--- config.mk ---
export PLATFORM = asap7
export DESIGN_NAME = updown_counter_param
export DESIGN_NICKNAME = d
export VERILOG_FILES = /design/src/rtl/updown_counter_param.sv
export SDC_FILE = /design/constraint.sdc
export NUM_CORES = 1
export LEC_CHECK = 0
export ABC_AREA = 1
export BUFFER_PORTS_ARGS = -buffer_cell BUFx4_ASAP7_75t_R
export CORE_AREA = 1 1 13.2 13.4
export CORNER = WC
export DETAILED_ROUTE_END_ITERATION = 8
export DIE_AREA = 0 0 14.2 14.4
export PLACE_DENSITY = 0.85
export SYNTH_ARGS = -nofsm -noshare
export SYNTH_HDL_FRONTEND = slang
export SYNTH_SLANG_ARGS = --single-unit
export TNS_END_PERCENT = 100
--- constraint.sdc ---
# times in ps, capacitances in fF
create_clock -name clk -period 720 [get_ports clk]
set_input_delay 144 -clock clk [delete_from_list [all_inputs] [get_ports clk]]
set_output_delay 144 -clock clk [all_outputs]
set_load 5 [all_outputs]
--- src/rtl/updown_counter_param.sv ---
// Parametrised up/down counter with run/stop/clear/load control.
// Control comes from debounced button pulses and UART command bytes.
// Supports wrap or stop-at-limit, a decimal preset entered over UART,
// and a registered terminal-count pulse.
module updown_counter_param #(
    parameter int CLK_HZ    = 100_000_000,
    parameter int TICK_HZ   = 10,
    parameter int MAX_COUNT = 9999,
    parameter int WRAP      = 1,
    localparam int WIDTH    = $clog2(MAX_COUNT + 1)
) (
    input  logic             clk,
    input  logic             reset,
    input  logic             btn_mode,
    input  logic             btn_run_stop,
    input  logic             btn_clear,
    input  logic             rx_done,
    input  logic [7:0]       rx_data,
    output logic [WIDTH-1:0] count,
    output logic [WIDTH-1:0] preset,
    output logic             mode,
    output logic [1:0]       led_mode,
    output logic [1:0]       led_run_stop,
    output logic             tc
);

    localparam int DIV = CLK_HZ / TICK_HZ;
    localparam int PW  = (DIV > 1) ? $clog2(DIV) : 1;

    localparam logic [PW-1:0]    DIV_LAST = PW'(DIV - 1);
    localparam logic [WIDTH-1:0] MAX_W    = WIDTH'(MAX_COUNT);
    localparam logic [WIDTH+3:0] MAX_EXT  = (WIDTH + 4)'(MAX_COUNT);

    // Mode FSM encodings
    localparam logic [0:0] M_UP   = 1'b0;
    localparam logic [0:0] M_DOWN = 1'b1;

    // Run FSM encodings
    localparam logic [1:0] ST_STOP  = 2'd0;
    localparam logic [1:0] ST_RUN   = 2'd1;
    localparam logic [1:0] ST_CLEAR = 2'd2;
    localparam logic [1:0] ST_LOAD  = 2'd3;

    logic [0:0]       mode_q, mode_d;
    logic [1:0]       run_q, run_d;
    logic [PW-1:0]    presc;
    logic [WIDTH-1:0] count_d;
    logic [WIDTH-1:0] preset_d;

    logic cmd_m, cmd_u, cmd_d, cmd_r, cmd_s, cmd_c, cmd_l, cmd_digit;
    logic [3:0]       digit;
    logic [WIDTH+3:0] entry;
    logic step, at_bound, hit, saturate;

    // Decode a valid UART byte into command and digit strobes
    always_comb begin
        cmd_m     = rx_done && (rx_data == "M" || rx_data == "m");
        cmd_u     = rx_done && (rx_data == "U" || rx_data == "u");
        cmd_d     = rx_done && (rx_data == "D" || rx_data == "d");
        cmd_r     = rx_done && (rx_data == "R" || rx_data == "r");
        cmd_s     = rx_done && (rx_data == "S" || rx_data == "s");
        cmd_c     = rx_done && (rx_data == "C" || rx_data == "c");
        cmd_l     = rx_done && (rx_data == "L" || rx_data == "l");
        cmd_digit = rx_done && (rx_data >= "0") && (rx_data <= "9");
        digit     = rx_data[3:0];
        entry     = ({4'b0000, preset} << 3) + ({4'b0000, preset} << 1)
                  + {{WIDTH{1'b0}}, digit};
    end

    // Step strobe and bound detection for the current direction
    always_comb begin
        step     = (run_q == ST_RUN) && (presc == DIV_LAST);
        at_bound = (mode_q == M_DOWN) ? (count == '0) : (count == MAX_W);
        hit      = step && at_bound;
        saturate = hit && (WRAP == 0);
    end

    // Mode next state: explicit up/down beats any toggle request
    always_comb begin
        mode_d = mode_q;
        if (cmd_u)
            mode_d = M_UP;
        else if (cmd_d)
            mode_d = M_DOWN;
        else if (btn_mode || cmd_m)
            mode_d = ~mode_q;
    end

    // Run next state: UART commands are checked before buttons
    always_comb begin
        run_d = run_q;
        case (run_q)
            ST_STOP: begin
                if (cmd_r)
                    run_d = ST_RUN;
                else if (cmd_c)
                    run_d = ST_CLEAR;
                else if (cmd_l)
                    run_d = ST_LOAD;
                else if (btn_run_stop)
                    run_d = ST_RUN;
                else if (btn_clear)
                    run_d = ST_CLEAR;
            end
            ST_RUN: begin
                if (cmd_s || btn_run_stop || saturate)
                    run_d = ST_STOP;
            end
            default: run_d = ST_STOP;
        endcase
    end

    // Count next value: clear/load states, otherwise step in the current direction
    always_comb begin
        count_d = count;
        case (run_q)
            ST_CLEAR: count_d = '0;
            ST_LOAD:  count_d = preset;
            default: begin
                if (step) begin
                    if (hit) begin
                        if (WRAP != 0)
                            count_d = (mode_q == M_DOWN) ? MAX_W : '0;
                    end else if (mode_q == M_DOWN) begin
                        count_d = count - WIDTH'(1);
                    end else begin
                        count_d = count + WIDTH'(1);
                    end
                end
            end
        endcase
    end

    // Preset next value: load consumes it, digits accumulate or restart entry
    always_comb begin
        preset_d = preset;
        if (run_q == ST_LOAD)
            preset_d = '0;
        else if (cmd_digit)
            preset_d = (entry <= MAX_EXT) ? entry[WIDTH-1:0] : WIDTH'(digit);
    end

    // State, counter, preset and terminal-count registers
    always_ff @(posedge clk or posedge reset) begin
        if (reset) begin
            mode_q <= M_UP;
            run_q  <= ST_STOP;
            count  <= '0;
            preset <= '0;
            tc     <= 1'b0;
        end else begin
            mode_q <= mode_d;
            run_q  <= run_d;
            count  <= count_d;
            preset <= preset_d;
            tc     <= hit;
        end
    end

    // Prescaler runs only in RUN, holds in STOP, zeroed by CLEAR/LOAD
    always_ff @(posedge clk or posedge reset) begin
        if (reset) begin
            presc <= '0;
        end else begin
            case (run_q)
                ST_RUN:   presc <= step ? '0 : presc + PW'(1);
                ST_CLEAR,
                ST_LOAD:  presc <= '0;
                default:  presc <= presc;
            endcase
        end
    end

    // Output decode of the current FSM states
    always_comb begin
        mode     = mode_q[0];
        led_mode = (mode_q == M_DOWN) ? 2'b10 : 2'b01;
        case (run_q)
            ST_STOP: led_run_stop = 2'b01;
            ST_RUN:  led_run_stop = 2'b10;
            default: led_run_stop = 2'b00;
        endcase
    end

endmodule
Yosys cells after proc, flatten, opt, wreduce, memory -nomap -nowiden --
Index checks and enable logic that the tools add are counted.
Word-level totals: output and inout bits 34, bits in latches 0, register bits 56, ROM bits 0, memory bits (writable) 0, logic and storage cells 87, memories 0
Operators by class: multipliers 0, reductions and logical operators 28, shift-type cells 0, $add $sub $neg 5, mux-type cells 23, magnitude comparators 3, div/mod/pow operators 0, bitwise logic cells 1, eq/ne operators 21
Operators by type and width (number):
- 8-bit by 7-bit == test with 1-bit output, second input constant | 14
- 14-bit 2-to-1 mux | 7
- 24-bit case mux with 2 select lines | 1
- 14-bit case mux with 2 select lines | 1
- 24-bit by 1-bit adder with 24-bit output, second input constant | 1
- 24-bit == test, second input constant | 1
- 24-bit 2-to-1 mux | 1
- 17-bit by 15-bit adder with 18-bit output | 1
- 18-bit by 4-bit adder with 18-bit output | 1
- 18-bit by 14-bit less-or-equal comparator with 1-bit output, second input constant | 1
- 14-bit by 1-bit adder with 14-bit output, second input constant | 1
- 14-bit == test, second input constant | 1
- 14-bit zero test | 1
- 2-bit 2-to-1 mux | 7
- 14-bit by 1-bit subtractor with 14-bit output, second input constant | 1
- 1-bit logical AND | 11
- 1-bit logical OR | 9
- 8-bit by 6-bit greater-or-equal comparator with 1-bit output, second input constant | 1
- 8-bit by 6-bit less-or-equal comparator with 1-bit output, second input constant | 1
- 2-bit case mux with 2 select lines | 2
- 6-bit inequality test, second input constant | 1
- 3-bit nonzero test | 2
- 2-bit == test, second input constant | 2
- 1-bit 2-to-1 mux | 4
- 7 further kinds | 8

Depth between registers and ports, before layout --
depth in word-level cells 7, gate-level depth with buffers 17

Least setup slack after synthesis --
OpenSTA, ideal clock, no wires.
path kind in2reg, from input rx_data[3], to register preset[5], stages 16, arrival time 746.7 ps, slack -63.4 ps, data required time 683.3 ps, setup time 36.7 ps, buffers on the path 0, cell sequence INVx1 FAx1 AND2x2 FAx1 AOI21x1 AOI21x1 NOR2x1 NAND2x1 OAI21x1 XOR2x2 NAND2x1 NOR2x1 NAND2x2 NOR2x2 INVx1 OAI21x1
On the way: longest elaborated chain between the ends 5, elaborated cells between the ends (all ways) 10, those cells by class add/sub: 1; order compare: 3; mux: 3; reduce/logical: 3
RTL lines:
- start, declared | line 18 | input logic [7:0] rx_data,
- 18-bit by 4-bit adder with 18-bit output | line 67 | + {{WIDTH{1'b0}}, digit};
- 18-bit by 14-bit less-or-equal comparator with 1-bit output | line 140 | preset_d = (entry <= MAX_EXT) ? entry[WIDTH-1:0] : WIDTH'(digit);
- 14-bit 2-to-1 mux | line 140
- 14-bit 2-to-1 mux | line 139 | else if (cmd_digit)
- 14-bit 2-to-1 mux | line 137 | if (run_q == ST_LOAD)
- end signal, assigned | line 155 | preset <= preset_d;
- end, declared | line 20 | output logic [WIDTH-1:0] preset,
Parallel ways exist; a longest one is shown, timed or not. The select of a mux whose other input is x is not followed. A chain may end at the register's enable or synchronous reset.

Final worst setup path --
from register preset[0], to register preset[8]
On the way: longest elaborated chain between the ends 6
RTL lines:
- 17-bit by 15-bit adder with 18-bit output (*) | line 66 | entry = ({4'b0000, preset} << 3) + ({4'b0000, preset} << 1)
- 18-bit by 4-bit adder with 18-bit output (*) | line 67
- 18-bit by 14-bit less-or-equal comparator with 1-bit output | line 140
- 14-bit 2-to-1 mux (*) | line 140
- 14-bit 2-to-1 mux (*) | line 139
- 14-bit 2-to-1 mux (*) | line 137
Every way passes the cells marked *; elsewhere a longest branch is shown, timed or not. The select of a mux whose other input is x is not followed.

==> key figures <==
Worst setup path
  • Crit. End Element: flop
  • CP Class: reg -> reg
  • Worst r2r src: preset[0]
  • Critical Path Start: preset[0]
  • Worst reg2reg path depth: 14
  • Startpoint type of the worst setup path: flop
  • RR Endpoint: preset[8]
  • Critical-path cell list: FAx1, AND2x2, FAx1, AOI21x1, AOI21x1, NOR2x1, NAND2x1, OAI21x1, XOR2x2, NAND2x1, NOR2x1, NAND2x2, NOR2x2, AO21x2
  • Worst EP arrival: 785 ps
  • Flop-to-flop setup slack: -1 ps
  • Max stage delay on crit path: 120 ps
  • Critical Path Slowest Stage Cell: FAx1
  • Required @ worst endpoint: 783 ps
  • Critical path peak fanout: 8

STA
  • Fin Hold WS: 95.9 ps
  • Max-slew violations: 0
  • Worst slew pin tran: 246 ps
  • Final worst path period need: 721 ps
  • Highest clock rate: 1.39 GHz
  • Unrepaired setup endpoints after global routing: yes
  • Final period utilization: 1.00
  • Post-route setup TNS: -3.21 ps
  • Slew HR: 0.231
  • Setup ws final: -1.47 ps
  • Finish-stage setup viols: 3
  • Clk_skew: 7.80 ps
  • Final hold viol count: 0

Synthesis
  • Adder-cell share of the synthesized area: 0.0126
  • Post-synthesis share of cell area spent on xor and xnor gates: 0.103
  • Post-synthesis simple-gate area fraction: 0.305
  • Async SR Flop Fraction: 1.00
  • Synth cell types: 41
  • Ys Warns: 1
  • Ys flop type: DFFASRHQNx1
  • Main combinational cell family by area after synthesis: simple AND/OR/NAND/NOR gates
  • Syn_area_per_cell: 0.119 um2
  • Sequential-to-total area share from yosys stat: 0.262
  • Gate Count Post-Synth: 681
  • Synthesis-stage register bit count: 56
  • Post-Synthesis Cell Area: 81.1 um2
  • Complex-gate fraction of the synthesized area: 0.221

Clocking
  • Worst skew pair latency: 90 ps
  • H-Tree Depth: 2
  • CTS tree: done
  • CTS hold repair buffers: 0
  • Clk buf depth: 2
  • Clock sinks: 56
  • Clock transition at path regs: 49 ps
  • Clock buffer count from CTS: 5
  • Clk root buf: BUFx4

Cells and area
  • Ant. Diodes: 0
  • NumNets Final: 822
  • Ratio of cells with drive above 1 in the final layout: 0.303
  • Area delta synth->final: 14.5%

Run status
  • Failing checks: setup timing
  • Outcome: complete, but fails checks

Global routing
  • GRT Total Usage: 0.102
  • Gr ovfl total: 0
  • Largest net degree at the start of global routing: 38
  • Vias in the first global route: 5,812
  • First-pass GRT wire length: 2740 um

Floorplanning
  • Area of the core: 148 um2
  • Die height: 14.4 um
  • Die area: 204 um2
  • Starting density of the core: 0.550
  • Die Width: 14.2 um
  • Row count: 45
  • Ports: 48

Pwr
  • Maximum vdd drop: 2.09 mV
  • Power Dens Cells: 6650 mW/mm2
  • LEAKAGE: 1030 nW

Route
  • DRT Wirelength: 1670 um
  • Routed wire per std cell: 1.86 um
  • # DRC: 0
  • First drt pass iteration count: 3
  • First DRT Iteration DRCs: 62
  • Drt via density: 7.05
  • Routed Antenna Nets: 0
  • Via count: 6,306

Placed design
  • IO Port Bufs: 47
  • DP HPWL: 1360 um
  • GP Congestion: 0.578

Min path
  • Hold path endpoint: run_q[0]
  • Hold Path Origin: btn_run_stop
  • Hold depth: 3
  • Type of the worst min-delay path: in -> reg

Job
  • Max-cap viol count: 0
[placed cells by master (no fill, tap or decap), types with 8 or more instances in the layout]
cell and instances:
AND2x2 38, AND3x1 51, AND4x1 10, AND5x1 10
AO21x1 31, AO32x1 8, AOI21x1 27, BUFx2 42
BUFx4 52, DFFASRHQNx1 56, INVx1 98, INVx2 9
NAND2x1 63, NOR2x1 58, OA21x2 23, OAI21x1 44
OR3x1 16, TIEHIx1 56, XNOR2x2 13, XOR2x2 36
[critical path, delay by kind of cell, from the launching register on]
family          cells  cell delay, ps
compound gates      4             132
xor+xnor            1              54
simple gates        7             222
flops               1             118
fa+ha+maj           2             166
[repair_timing]
item                                    4_1_cts  5_1_grt
endpoints found under the setup margin       13       13
setup buffers                                 6        0
pin swaps                                    14        6
gates resized for setup                       0        1
[layer usage]
layer  wire length [um]  share of wire  track usage
M5                   28          0.017       0.0178
M3                  861           0.52        0.217
M7                    0              0            0
M2                  582           0.35        0.239
M6                    0              0            0
M4                  193           0.12       0.0198
[worst max path at each step]
stage | end | slack, ps | cells past startpoint
after detailed placement | preset[1] | -92 | 17
final | preset[8] | -1 | 14
after CTS | preset[1] | 0.09 | 15
after floorplan | preset[11] | -61 | 15
after global routing | preset[5] | -44 | 15
after global placement | preset[1] | -70 | 17
[sequential cells by signal, summed over array words and instances, names as in the netlist]
name,cells
tc,1
run_q,2
count,14
preset,14
mode,1
presc,24
[synthesized netlist by cell type (5+ instances only)]
| library cell | count | share of area |
|---|---|---|
| NAND2x2 | 5 | 0.0090 |
| AND2x2 | 38 | 0.041 |
| BUFx2 | 24 | 0.022 |
| OR3x1 | 16 | 0.017 |
| AND5x1 | 10 | 0.014 |
| AOI21x1 | 27 | 0.039 |
| DFFASRHQNx1 | 56 | 0.26 |
| NOR2x1 | 58 | 0.063 |
| OAI21x1 | 44 | 0.063 |
| AND3x1 | 51 | 0.055 |
| INVx2 | 6 | 0.0043 |
| AO21x1 | 31 | 0.033 |
| NAND2x1 | 63 | 0.068 |
| FAx1 | 5 | 0.013 |
| XNOR2x2 | 13 | 0.026 |
| OA21x2 | 23 | 0.029 |
| AND4x1 | 10 | 0.013 |
| AO32x1 | 8 | 0.012 |
| XOR2x2 | 36 | 0.071 |
| INVx1 | 102 | 0.055 |
[final cells by class]
| cell class | count | area, um2 |
|---|---|---|
| tap | 90 | 2.62 |
| sequential | 56 | 21.2 |
| inverter | 110 | 5.18 |
| fill | 745 | 54.7 |
| multi-input combinational | 481 | 52.1 |
| tie | 56 | 2.45 |
| timing repair buffer | 93 | 8.21 |
| clock buffer | 6 | 0.714 |
| clock inverter | 2 | 0.423 |
[cell families after synthesis]
group | after synthesis
fa+ha+maj | 5
flops | 56
compound gates | 158
xor+xnor | 52
simple gates | 266
buf+inv | 143
other cells | 1
[power by group]
group	switching (mW)	total (mW)	leakage [nW]	internal, mW
clock	0.0250	0.0411	15.9	0.0161
combinational	0.245	0.460	901	0.214
sequential	0.0341	0.117	115	0.0827
total	0.304	0.618	1030	0.313
[per-stage QoR]
step | power [mW] | cell area (um2) | worst slack, ps | instances | utilization
5_1_grt | 0.642 | 92.9 | -43.6 | 894 | 0.629
2_1_floorplan | 0.491 | 83.7 | -60.8 | 736 | -
6_report | 0.618 | 92.9 | -1.47 | 894 | 0.629
3_3_place_gp | 0.564 | 91.3 | -69.7 | 880 | 0.618
3_5_place_dp | 0.571 | 91.3 | -91.9 | 880 | 0.618
4_1_cts | 0.616 | 92.9 | 0.0866 | 894 | 0.629
Power figures use the tool's default switching activity.
